File: config.mk
export PLATFORM = ihp-sg13g2
export DESIGN_NAME = psi_seq_ctrl_flat
export DESIGN_NICKNAME = d
export VERILOG_FILES = /design/src/rtl/psi_seq_ctrl_if.sv /design/src/rtl/psi_seq_ctrl.sv /design/src/flat_wrapper.sv
export SDC_FILE = /design/constraint.sdc
export NUM_CORES = 1
export LEC_CHECK = 0
export CAP_MARGIN = 20
export CELL_PAD_IN_SITES_DETAIL_PLACEMENT = 0
export CELL_PAD_IN_SITES_GLOBAL_PLACEMENT = 1
export CORE_MARGIN = 20
export CORE_UTILIZATION = 57
export CTS_BUF_LIST = sg13g2_buf_4 sg13g2_buf_8
export DETAILED_ROUTE_END_ITERATION = 7
export DONT_BUFFER_PORTS = 1
export HOLD_SLACK_MARGIN = 0.06
export PLACE_DENSITY_LB_ADDON = 0.1
export REMOVE_ABC_BUFFERS = 1
export SLEW_MARGIN = 20
export SYNTH_ARGS = -nofsm -noshare
export SYNTH_HDL_FRONTEND = slang
export SYNTH_SLANG_ARGS = --single-unit
File: constraint.sdc
create_clock -name clk -period 4.2 [get_ports clk]
set_input_delay 0.42 -clock clk [delete_from_list [all_inputs] [get_ports clk]]
set_output_delay 0.42 -clock clk [all_outputs]
set_load 0.005 [all_outputs]
File: src/rtl/psi_seq_ctrl_if.sv
// Valid/ready element stream that carries each party's ascending array into psi_seq_ctrl.
interface psi_seq_ctrl_if #(
  parameter int unsigned W = 16
) ();
  logic         in_valid;
  logic         in_ready;
  logic [W-1:0] in_data;

  modport master (output in_valid, output in_data, input in_ready);
  modport slave  (input in_valid, input in_data, output in_ready);
endinterface

File: src/rtl/psi_seq_ctrl.sv
// Sequential multi-party PSI: parties stream in one at a time and a two-pointer merge shrinks an
// in-place accumulator. Define PSI_ORDER_CHECK_EN to build the sticky ordering-violation flag.
module psi_seq_ctrl #(
  parameter int unsigned W = 16,
  parameter int unsigned K = 16,
  parameter int unsigned N = 4
) (
  input  logic                   clk,
  input  logic                   rst,
  input  logic                   start,
  psi_seq_ctrl_if.slave          stream,
  output logic [W*K-1:0]         o,
  output logic [$clog2(K+1)-1:0] o_count,
  output logic                   busy,
  output logic                   done,
  output logic                   err
);
  localparam int unsigned CW = $clog2(K+1);
  localparam int unsigned PW = $clog2(N+1);
  localparam logic [CW-1:0] KCnt = CW'(K);
  localparam logic [PW-1:0] LastParty = PW'(N-1);

  typedef enum logic [2:0] {StIdle, StLoad, StMerge, StNext, StDone} state_e;

  state_e         state_q, state_d;
  logic [W-1:0]   acc_q [K];
  logic [CW-1:0]  acc_cnt_q, acc_cnt_d;
  logic [CW-1:0]  i_q, i_d, wp_q, wp_d, rx_q, rx_d;
  logic [PW-1:0]  party_q, party_d;
  logic [W-1:0]   x_q, x_d;
  logic           x_full_q, x_full_d;
  logic           acc_we;
  logic [W-1:0]   acc_wdata;
  logic [W-1:0]   acc_i;
  logic           i_valid;
  logic           consume;
  logic           ready;

  always_comb begin
    acc_i = '0;
    for (int j = 0; j < K; j++) begin
      if (i_q == CW'(j)) acc_i = acc_q[j];
    end
  end

  assign i_valid = i_q < acc_cnt_q;

  always_comb begin
    state_d   = state_q;
    acc_cnt_d = acc_cnt_q;
    i_d       = i_q;
    wp_d      = wp_q;
    rx_d      = rx_q;
    party_d   = party_q;
    x_d       = x_q;
    x_full_d  = x_full_q;
    acc_we    = 1'b0;
    acc_wdata = stream.in_data;
    consume   = 1'b0;
    ready     = 1'b0;
    unique case (state_q)
      StIdle, StDone: begin
        if (start) begin
          state_d  = StLoad;
          rx_d     = '0;
          wp_d     = '0;
          i_d      = '0;
          party_d  = '0;
          x_full_d = 1'b0;
        end
      end
      StLoad: begin
        ready = 1'b1;
        if (stream.in_valid) begin
          acc_we = 1'b1;
          wp_d   = wp_q + CW'(1);
          rx_d   = rx_q + CW'(1);
          if (rx_q + CW'(1) == KCnt) state_d = StNext;
        end
      end
      StMerge: begin
        if (x_full_q) begin
          if (i_valid && acc_i < x_q) begin
            i_d = i_q + CW'(1);
          end else begin
            consume = 1'b1;
            if (i_valid && acc_i == x_q) begin
              acc_we    = 1'b1;
              acc_wdata = x_q;
              wp_d      = wp_q + CW'(1);
              i_d       = i_q + CW'(1);
            end
          end
        end
        // Gate on rx so the next party's first beat is never taken early.
        ready = (rx_q != KCnt) && (!x_full_q || consume);
        if (ready && stream.in_valid) begin
          x_d      = stream.in_data;
          x_full_d = 1'b1;
          rx_d     = rx_q + CW'(1);
        end else if (consume) begin
          x_full_d = 1'b0;
        end
        if (rx_q == KCnt && (!x_full_q || consume)) state_d = StNext;
      end
      StNext: begin
        acc_cnt_d = wp_q;
        party_d   = party_q + PW'(1);
        i_d       = '0;
        wp_d      = '0;
        rx_d      = '0;
        state_d   = (party_q == LastParty) ? StDone : StMerge;
      end
      default: state_d = StIdle;
    endcase
  end

  always_ff @(posedge clk) begin
    if (rst) begin
      state_q   <= StIdle;
      acc_cnt_q <= '0;
      i_q       <= '0;
      wp_q      <= '0;
      rx_q      <= '0;
      party_q   <= '0;
      x_q       <= '0;
      x_full_q  <= 1'b0;
    end else begin
      state_q   <= state_d;
      acc_cnt_q <= acc_cnt_d;
      i_q       <= i_d;
      wp_q      <= wp_d;
      rx_q      <= rx_d;
      party_q   <= party_d;
      x_q       <= x_d;
      x_full_q  <= x_full_d;
    end
  end

  // wp never passes i, so in-place writes only ever hit already-consumed entries.
  always_ff @(posedge clk) begin
    if (acc_we) begin
      for (int j = 0; j < K; j++) begin
        if (wp_q == CW'(j)) acc_q[j] <= acc_wdata;
      end
    end
  end

`ifdef PSI_ORDER_CHECK_EN
  logic         beat;
  logic [W-1:0] last_q;
  logic         err_q;

  assign beat = stream.in_valid & ready;

  always_ff @(posedge clk) begin
    if (rst) begin
      last_q <= '0;
      err_q  <= 1'b0;
    end else if (start && (state_q == StIdle || state_q == StDone)) begin
      err_q <= 1'b0;
    end else if (beat) begin
      last_q <= stream.in_data;
      if (rx_q != '0 && stream.in_data <= last_q) err_q <= 1'b1;
    end
  end

  assign err = err_q;
`else
  assign err = 1'b0;
`endif

  always_comb begin
    o = '0;
    for (int j = 0; j < K; j++) begin
      if (CW'(j) < acc_cnt_q) o[W*j +: W] = acc_q[j];
    end
  end

  assign o_count         = acc_cnt_q;
  assign stream.in_ready = ready;
  assign busy            = (state_q == StLoad) || (state_q == StMerge) || (state_q == StNext);
  assign done            = (state_q == StDone);
endmodule
File: src/flat_wrapper.sv
// flat-port wrapper written by rule: the top's interface ports become plain ports
module psi_seq_ctrl_flat 
#(
  parameter int unsigned W = 16,
  parameter int unsigned K = 16,
  parameter int unsigned N = 4
)
  (clk, rst, start, o, o_count, busy, done, err, stream_in_valid, stream_in_data, stream_in_ready);
  psi_seq_ctrl_if #(.W(W)) stream_i ();
  input  logic clk;
  input  logic rst;
  input  logic start;
  output logic [W*K-1:0] o;
  output logic [$clog2(K+1)-1:0] o_count;
  output logic busy;
  output logic done;
  output logic err;
  input wire logic [$bits(stream_i.in_valid)-1:0] stream_in_valid;
  input wire logic [$bits(stream_i.in_data)-1:0] stream_in_data;
  output wire logic [$bits(stream_i.in_ready)-1:0] stream_in_ready;
  assign stream_i.in_valid = stream_in_valid;
  assign stream_i.in_data = stream_in_data;
  assign stream_in_ready = stream_i.in_ready;
  psi_seq_ctrl #(.W(W), .K(K), .N(N)) u_core (.clk(clk), .rst(rst), .start(start), .stream(stream_i), .o(o), .o_count(o_count), .busy(busy), .done(done), .err(err));
endmodule
==> impl_metrics.yaml, run 1 <==
global_routing:
  grt_pass1_vias: 13669
  grt_use_total: 0.148
  grt_max_degree: 42
  grt_pass1_wl_um: 124000
  grt_overflow_total: 0
  antenna_found_initial: 0
timing:
  setup_violations: 0
  finClkSkew_ns: 0.0157
  hold_viol_final: 0
  fanout_violations: 0
  min_period_ns: 3.87
  worst_pin_slew_ns: 0.886
  hold_ws_ns: 0.176
  timing.fmax_ghz: 0.258
  post-route-period-util: 0.921
  slew_violations: 0
  max_slew_margin: 0.647
  grt_setup_unrepaired: "no"
critical_path:
  cp-start-kind: "register"
  crit_required_ns: 4.38
  path_max_fanout: 7
  cp.arrival_ns: 4.05
  crit_type: "register to register"
  critPathCaptureType: "register"
floorplanning:
  die_w_um: 276
  rows: 61
  die_height_um: 276
  die_area_um2: 76300
  tapCellCount: 0
  coreArea_um2: 54300
  ioPinCount: 285
  start_util: 0.586
synth:
  ys_warn_count: 1
  ys_types: 41
  synth_top_area_share: 0.460
  synth_ff_type: "dfrbpq_1"
  synth_area_leader_cell: "dfrbpq_1"
  synthCells: 1699
  yosys_register_bits: 299
  synth_area_leaders: "dfrbpq_1 46%, mux2_1 18%, nand4_1 4.9%"
  netlist_area_um2: 31800
  seq_area_frac_synth: 0.460
  syn_area_per_cell_um2: 18.7
clocking:
  clk_latency_ns: 0.30
  cts_root_buf: "buf_8"
  cts_max_path_buffers: 3
  cts_buffers: 47
  clk_pin_slew_worst_paths_ns: 0.04
  clkSinkCount: 299
  htree_levels: 3
  cts_tree: "built"
  cts_hold_buffers: 0
pwr:
  ir_worst_vdd_mv: 4.58
  cellPowerDensity_nw_per_um2: 178
  power_leakage_nw: 1440
final_layout:
  finish.utilization: 0.621
  syn_to_final_growth_pct: 6.06
  final_cell_mix: "309 x mux2_1, 299 x dfrbpq_1, 299 x tiehi, 185 x buf_1, 168 x nor2b_1"
  drive_gt1_frac: 0.0547
  fin_nets: 2047
  antennaDiodeCount: 0
  final_cells: 2028
  layout_commonest_cell: "mux2_1"
min_path:
  hp-class: "input pin to register"
placed_design:
  post-dp-hpwl_um: 71600
  gp_congestion: 0.569
  place_inst: 1978
  io_buffers: 0
run:
  cap_violations: 0
detailed_routing:
  vias: 13779
  post-route-drc-count: 0
  wl_um: 89000
  drt-pass1-iter-count: 4
  drt_iter0_markers: 1008
  vias_per_cell: 6.79
  antenna_left: 0
  routedWlPerCell_um: 43.9
outcome:
  status: "finished clean"
[worst max-delay path, stage by stage, from the launching register on]
cell,delay [ns]
dfrbpq_1,0.25
buf_1,0.17
nor2b_1,0.46
buf_2,0.24
buf_1,0.18
nand4_1,0.14
and4_1,0.14
nand4_1,0.09
xor2_1,0.11
nor4_2,0.16
nand4_1,0.13
buf_1,0.14
nor4_2,0.24
a21oi_2,0.12
buf_1,0.20
nor4_2,0.47
buf_1,0.30
mux2_1,0.21
[metal layers]
layer / wire length [µm] / GRT usage / vias to the layer above
Metal1: - / - / 6517
Metal2: 42000 / 0.343 / 6614
Metal3: 41800 / 0.249 / 632
Metal4: 5150 / 0.0116 / 16
Metal5: 93 / 0 / -
[flip-flops by register name (all words and copies together) (netlist names), 3 cells and up]
signal          flops
u_core.acc_q      256
u_core.i_q          5
u_core.o_count      5
u_core.party_q      3
u_core.rx_q         5
u_core.state_q      3
u_core.wp_q         5
u_core.x_q         16
[worst paths after layout]
kind | from | to | slack [ns] | cells after the start
max reg2reg | u_core.i_q[1] | u_core.acc_q[1][75] | 0.33 | 17
min | rst | u_core.o_count[1] | 0.18 | 1
min reg2reg | u_core.party_q[2] | u_core.party_q[2] | 0.31 | 2
max | u_core.i_q[1] | u_core.acc_q[1][75] | 0.33 | 17
[cells by family (layout without fill, tap and decap cells)]
kind of cell | count (synthesis) | after routing | synth area share
XOR/XNOR | 17 | 17 | 0.00776
AND/OR/NAND/NOR | 708 | 708 | 0.220
other | 2 | 300 | 0.000456
AO/OA/AOI/OAI | 117 | 117 | 0.0385
multiplexers | 310 | 310 | 0.177
buffers and inverters | 246 | 277 | 0.0958
flip-flops | 299 | 299 | 0.460
[stage by stage]
stage          setup WS (ns)  instance area (µm²)  TNS (ns)  total power, mW
3_5_place_dp           0.371                32600         0             4.41
6_report               0.330                33700         0             6.01
4_1_cts                0.346                33700         0             5.98
3_3_place_gp           0.477                32600         0             4.40
2_1_floorplan         -0.778                31100   -142.84             4.29
5_1_grt               0.0171                33700         0             6.12
[cells in the mapped netlist, drive strengths merged (17+ instances only)]
master and number:
and4 22, nor3 27, o21ai 31, nor2b 171, nand2b 18, nand4 142
a21oi 38, inv 23, dfrbpq 299, a22oi 25, a221oi 17, buf 223
nand2 55, nor2 48, and2 126, nand3 55, mux2 309
[layout make-up]
cell class | count | area, µm²
inverters | 23 | 127
flip-flops and latches | 299 | 14600
clock inverters | 1 | 10.9
repair buffers | 204 | 1520
multi-input cells | 1152 | 14100
clock buffers | 49 | 1160
tie cells | 300 | 2180
fillers | 2779 | 20600
[where the power goes]
group / internal (mW) / total, mW / switching [mW]
sequential: 3.95 / 4.01 / 0.0566
clock: 0.863 / 1.63 / 0.765
combinational: 0.160 / 0.373 / 0.213
[repair_timing]
action,CTS,global route
gates resized for setup,0,1
endpoints found under the setup margin,0,9
setup buffers,0,0
Note: power is estimated with default switching activity, not from simulation.
==> inputs of run 2 (changes only) <==
--- a/config.mk
+++ b/config.mk
@@ -5,18 +5,18 @@
 export SDC_FILE = /design/constraint.sdc
 export NUM_CORES = 1
 export LEC_CHECK = 0
+export ABC_AREA = 1
 export CAP_MARGIN = 20
 export CELL_PAD_IN_SITES_DETAIL_PLACEMENT = 0
 export CELL_PAD_IN_SITES_GLOBAL_PLACEMENT = 1
 export CORE_MARGIN = 20
-export CORE_UTILIZATION = 57
+export CORE_UTILIZATION = 50
 export CTS_BUF_LIST = sg13g2_buf_4 sg13g2_buf_8
 export DETAILED_ROUTE_END_ITERATION = 7
 export DONT_BUFFER_PORTS = 1
 export HOLD_SLACK_MARGIN = 0.06
 export PLACE_DENSITY_LB_ADDON = 0.1
 export REMOVE_ABC_BUFFERS = 1
-export SLEW_MARGIN = 20
 export SYNTH_ARGS = -nofsm -noshare
 export SYNTH_HDL_FRONTEND = slang
 export SYNTH_SLANG_ARGS = --single-unit
==> constraint.sdc (replaced) <==
create_clock -name clk -period 4.4 [get_ports clk]
set_input_delay 0.44 -clock clk [delete_from_list [all_inputs] [get_ports clk]]
set_output_delay 0.44 -clock clk [all_outputs]
set_load 0.005 [all_outputs]
==> impl_metrics.yaml, run 2 <==
detailed_routing:
  routedWlPerCell_um: 36.0
  antenna_left: 0
  wl_metal3_um: 45800
  post-route-drc-count: 0
  drt-pass1-iter-count: 4
  vias_per_cell: 5.84
  drt_iter0_markers: 1151
  wl_um: 101000
  wl_metal2_um: 50300
  vias: 16390
  wl_metal4_um: 4820
critical_path:
  cp_slowest_cell: "nand3_1"
  cp-start-kind: "register"
  reg2reg_slack_ns: 0.41
  reg2reg_depth: 24
  crit_required_ns: 4.58
  crit_chain: "nand2_2, inv_8, buf_1, nand2_2, buf_1, o21ai_1, nor2_1, nand2_1, nor2_1, nand2_1, nand2_1, inv_2, nand2_1, nor2_2, inv_1, nor4_2, nand2_2, o21ai_1, buf_1, buf_1, nand3_1, buf_1, nor2_1, a21oi_2"
  cp_common_cell: "buf_1"
  r2r-start: "u_core.i_q[3]"
  critical_path.top_delay_family: "simple AND/OR/NAND/NOR gates"
  critPathCaptureType: "register"
  cp.arrival_ns: 4.17
  crit_type: "register to register"
  path_buf_inv: 8
  r2r-end: "u_core.acc_q[1][16]"
  path_max_fanout: 8
  max_stage_delay_ns: 0.53
synth:
  synth_compound_area_frac: 0.132
  ys_types: 32
  yosys_register_bits: 299
  synth_top_area_share: 0.423
  ys_warn_count: 1
  synth_area_leaders: "dfrbpq_1 42%, nor2_1 12%, nand2_1 7.3%"
  synthMuxAreaShare: 0
  synth_area_leader_cell: "dfrbpq_1"
  seq_area_frac_synth: 0.423
  netlist_area_um2: 34600
  synth_common_cells: "565 x nor2_1, 347 x nand2_1, 332 x inv_1, 299 x dfrbpq_1, 163 x nor2_2"
  synth_comb_area_leader: "simple AND/OR/NAND/NOR gates"
  syn_area_per_cell_um2: 14.1
  post-synth-top-count-cell: "nor2_1"
  synth-simple-area-share: 0.282
  synthCells: 2454
  synth_xor_area_frac: 0.00168
  synth_ff_type: "dfrbpq_1"
clocking:
  cts_buffers: 47
  clkSinkCount: 299
  postCtsSetupBuffers: 0
  clk_pin_slew_worst_paths_ns: 0.04
  cts_tree: "built"
  cts_root_buf: "buf_8"
  cts_max_path_buffers: 3
  clk_latency_ns: 0.31
  htree_levels: 3
  cts_hold_buffers: 0
  cts_resized: 0
min_path:
  hp-class: "input pin to register"
  worst_hold_path.endpoint: "u_core.x_full_q"
  hold_start: "rst"
  hold_path_depth: 1
timing:
  max_slew_margin: 0.549
  grt_setup_unrepaired: "no"
  finClkSkew_ns: 0.0146
  slew_violations: 0
  fin_tns_setup_ns: 0
  hold_viol_final: 0
  setup_violations: 0
  fanout_violations: 0
  post-route-period-util: 0.906
  hold_ws_ns: 0.186
  worst_pin_slew_ns: 1.13
  timing.fmax_ghz: 0.251
  min_period_ns: 3.99
floorplanning:
  tapCellCount: 0
  ioPinCount: 285
  die_w_um: 303
  rows: 68
  die_height_um: 303
  start_util: 0.513
  coreArea_um2: 67500
  die_area_um2: 91900
final_layout:
  antennaDiodeCount: 0
  fin_nets: 2825
  final_cell_mix: "565 x nor2_1, 347 x nand2_1, 333 x inv_1, 299 x dfrbpq_1, 299 x tiehi"
  layout_commonest_cell: "nor2_1"
  largest_register_ffs: 256
  reg.largest.list: "u_core.acc_q (256), u_core.x_q (16)"
  drive_gt1_frac: 0.160
  largest_register: "u_core.acc_q"
  syn_to_final_growth_pct: 3.58
run:
  cap_violations: 0
global_routing:
  antenna_found_initial: 0
  grt_max_degree: 11
  grt_use_total: 0.140
  grt_pass1_vias: 15893
  metal4_usage: 0.00752
  grt_pass1_wl_um: 139000
  gr-usage-metal3: 0.227
  use_metal2: 0.335
  grt_overflow_total: 0
  top_usage_layer: "Metal2"
outcome:
  status: "finished clean"
pwr:
  power_leakage_nw: 2120
  ir_worst_vdd_mv: 3.79
  cellPowerDensity_nw_per_um2: 208
placed_design:
  io_buffers: 0
  gp_congestion: 0.560
  post-dp-hpwl_um: 83800
[run 2: changes by cell type in the layout (fill, tap and decap cells not counted), sizes merged, moves of 15 or more]
| cell | change |
|---|---|
| a21oi | +249 |
| nand2 | +323 |
| mux2 | -309 |
| inv | +321 |
| and4 | -22 |
| nor2 | +680 |
| o21ai | +64 |
| and2 | -122 |
| nor2b | -160 |
| a221oi | -17 |
| nand4 | -138 |
| nand2b | -15 |
[run 2: report_power, final]
part	internal [mW]	switching (mW)	total, mW
Clock	0.825	0.738	1.56
Combinational	0.517	1.43	1.94
Sequential	3.82	0.138	3.96
[run 2: metal layers]
layer | up-vias | part of all wire
Metal1 | 8118 | -
Metal2 | 7724 | 0.50
Metal3 | 531 | 0.45
Metal4 | 17 | 0.048
Metal5 | - | 0.0021
[run 2: worst register-to-register path, stage delays in order, from the launching register on]
cell and delay, ns:
dfrbpq_1 0.33, nand2_2 0.19, inv_8 0.04, buf_1 0.21
nand2_2 0.13, buf_1 0.26, o21ai_1 0.31, nor2_1 0.10
nand2_1 0.05, nor2_1 0.05, nand2_1 0.04, nand2_1 0.09
inv_2 0.04, nand2_1 0.06, nor2_2 0.07, inv_1 0.05
nor4_2 0.21, nand2_2 0.16, o21ai_1 0.08, buf_1 0.20
buf_1 0.20, nand3_1 0.54, buf_1 0.30, nor2_1 0.11
a21oi_2 0.04
[run 2: worst max path at each step]
| stage | to | slack [ns] | startpoint | cells after the start |
|---|---|---|---|---|
| after floorplan | u_core.acc_q[0][48] | 0.46 | u_core.i_q[0] | 19 |
| after global placement | u_core.acc_q[1][16] | 0.63 | u_core.i_q[3] | 24 |
| after detailed placement | u_core.acc_q[1][16] | 0.56 | u_core.i_q[3] | 24 |
| after CTS | u_core.acc_q[1][16] | 0.54 | u_core.i_q[3] | 24 |
| after global routing | u_core.acc_q[1][16] | 0.19 | u_core.i_q[3] | 24 |
| final | u_core.acc_q[1][16] | 0.41 | u_core.i_q[3] | 24 |
[run 2: kinds of logic (layout without fill, tap and decap cells)]
kind of cell              Yosys count  in the layout
AOI/OAI and AO/OA                 401            401
and+or+nand+nor                  1215           1215
xor gates and xnor gates            4              4
DFF                               299            299
other                               2            300
buffers and inverters             533            589
[run 2: final cells by class]
class                           count  area [µm²]
Inverter                          342        1960
Timing Repair Buffer              195        1510
Fill cell                        4047       31600
Clock buffer                       49        1160
Multi-Input combinational cell   1620       14400
Clock inverter                      3        20.0
Sequential cell                   299       14600
Tie cell                          300        2180
[run 2: per-stage QoR]
step | utilization | cells | area (µm²) | power [mW] | worst slack [ns]
floorplan | - | 2561 | 33200 | 5.12 | 0.457
global placement | 0.514 | 2756 | 34700 | 5.91 | 0.632
detailed placement | 0.514 | 2756 | 34700 | 5.93 | 0.560
CTS | 0.531 | 2808 | 35900 | 7.46 | 0.539
global route | 0.531 | 2808 | 35900 | 7.81 | 0.194
finish | 0.531 | 2808 | 35900 | 7.47 | 0.414
==> inputs of run 3 (changes only) <==
--- a/config.mk
+++ b/config.mk
@@ -9,6 +9,7 @@
 export CAP_MARGIN = 20
 export CELL_PAD_IN_SITES_DETAIL_PLACEMENT = 0
 export CELL_PAD_IN_SITES_GLOBAL_PLACEMENT = 1
+export CORE_ASPECT_RATIO = 0.7
 export CORE_MARGIN = 20
 export CORE_UTILIZATION = 50
 export CTS_BUF_LIST = sg13g2_buf_4 sg13g2_buf_8
@@ -16,7 +17,6 @@
 export DONT_BUFFER_PORTS = 1
 export HOLD_SLACK_MARGIN = 0.06
 export PLACE_DENSITY_LB_ADDON = 0.1
-export REMOVE_ABC_BUFFERS = 1
 export SYNTH_ARGS = -nofsm -noshare
 export SYNTH_HDL_FRONTEND = slang
 export SYNTH_SLANG_ARGS = --single-unit
==> impl_metrics.yaml, run 3 (synthesis results as in run 2) <==
outcome:
  status: "finished clean"
floorplanning:
  die_area_um2: 92200
  start_util: 0.512
  ioPinCount: 285
  die_height_um: 260
  coreArea_um2: 67600
  die_w_um: 355
  tapCellCount: 0
  rows: 57
critical_path:
  cp-start-kind: "register"
  cp.arrival_ns: 4.25
  r2r-start: "u_core.i_q[3]"
  crit_type: "register to register"
  critical_path.startpoint: "u_core.i_q[3]"
  path_max_fanout: 8
  reg2reg_depth: 24
  crit_required_ns: 4.58
  critPathCaptureType: "register"
detailed_routing:
  vias: 16501
  routedWlPerCell_um: 36.8
  post-route-drc-count: 0
  antenna_left: 0
  vias_per_cell: 5.85
  wl_um: 104000
  drt-pass1-iter-count: 5
  drt_iter0_markers: 1166
final_layout:
  layout.area.seq_um2: 14600
  largest_register_ffs: 256
  syn_to_final_growth_pct: 3.95
  antennaDiodeCount: 0
  drive_gt1_frac: 0.159
  reg.largest.list: "u_core.acc_q (256), u_core.x_q (16)"
  fin_nets: 2840
  final_cell_mix: "565 x nor2_1, 347 x nand2_1, 332 x inv_1, 299 x dfrbpq_1, 299 x tiehi"
  final_cells: 2821
  largest_register: "u_core.acc_q"
  num-fill-cells: 4083
  multi_input_area_um2: 14400
  layout_commonest_cell: "nor2_1"
timing:
  slew_violations: 0
  max_slew_margin: 0.641
  fanout_violations: 0
  worst_pin_slew_ns: 0.900
  hold_ws_ns: 0.182
  hold_viol_final: 0
  finClkSkew_ns: 0.0189
  fin_tns_setup_ns: 0
  min_period_ns: 4.08
  grt_setup_unrepaired: "no"
  setup_violations: 0
  timing.fmax_ghz: 0.245
  post-route-period-util: 0.926
  setup_slack_ns: 0.325
min_path:
  hold_path_depth: 1
  hp-class: "input pin to register"
  hold_start: "rst"
global_routing:
  grt_pass1_wl_um: 143000
  grt_max_degree: 11
  antenna_found_initial: 0
  grt_pass1_vias: 16157
  grt_overflow_total: 0
  grt_use_total: 0.143
clocking:
  clk_pin_slew_worst_paths_ns: 0.04
  cts_root_buf: "buf_8"
  cts_max_path_buffers: 3
  cts_resized: 0
  htree_levels: 3
  cts_tree: "built"
  cts_buffers: 47
  clkSinkCount: 299
  clk_latency_ns: 0.32
placed_design:
  place_inst: 2767
  io_buffers: 0
  gp_congestion: 0.572
  dpl_worst_slack_ns: 0.170
  post-dp-hpwl_um: 86900
pwr:
  cellPowerDensity_nw_per_um2: 209
  p_total_mw: 7.51
  power_leakage_nw: 2110
  ir_worst_vdd_mv: 12.4
run:
  cap_violations: 0
## run 3: cell types whose count changed in the layout (fill, tap and decap cells not counted)
cell / change
buf_1: +16
buf_2: -3
buf_8: +2
inv_2: -2
inv_1: -1
inv_4: +1
## run 3: layout make-up
| type | instances | area share |
|---|---|---|
| multi-input combinational | 1620 | 0.400 |
| clock inverter | 1 | 0.000302 |
| sequential | 299 | 0.407 |
| tie | 300 | 0.0605 |
| inverter | 342 | 0.0545 |
| timing repair buffer | 210 | 0.0458 |
| clock buffer | 49 | 0.0321 |
## run 3: repair_timing
item                                   in CTS  in global routing
setup buffers                               0                  4
setup endpoints to repair                   0                 21
hold buffers                                0                  0
endpoints found under the hold margin       0                  0
## run 3: final timing paths
kind                                       endpoint  slack (ns)
worst min-delay path                  u_core.i_q[2]        0.18
worst max-delay path            u_core.acc_q[0][11]        0.32
worst min register to register    u_core.party_q[1]        0.29
worst max register to register  u_core.acc_q[0][11]        0.32
## run 3: report_power, final
group / switching [mW] / internal, mW / total (mW)
combinational: 1.45 / 0.517 / 1.96
sequential: 0.154 / 3.82 / 3.97
clock: 0.744 / 0.824 / 1.57
total: 2.34 / 5.16 / 7.51
## run 3: routing by layer
layer   wire length (µm)  track usage
Metal4              4370      0.00159
Metal2             48200        0.319
Metal3             50900        0.255
Metal5               317     0.000768
## run 3: critical path, stage by stage (launching register included)
cell	delay (ns)
dfrbpq_1	0.36
nand2_2	0.17
inv_8	0.05
buf_1	0.16
nand2_1	0.17
buf_1	0.24
o21ai_1	0.43
nor2_1	0.12
nand2_1	0.09
nor2_1	0.06
nand2_1	0.04
nand2_1	0.09
inv_2	0.04
nand2_1	0.06
nor2_2	0.09
inv_1	0.06
nor4_2	0.22
nand2_2	0.13
buf_1	0.15
buf_1	0.17
buf_1	0.16
o21ai_1	0.40
buf_1	0.32
nor2_1	0.09
a21oi_1	0.09
## run 3: through the flow
step / util / instance area, µm²
finish: 0.532 / 36000
global route: 0.532 / 36000
CTS: 0.531 / 35900
detailed placement: 0.514 / 34800
global placement: 0.514 / 34800
floorplan: - / 36800
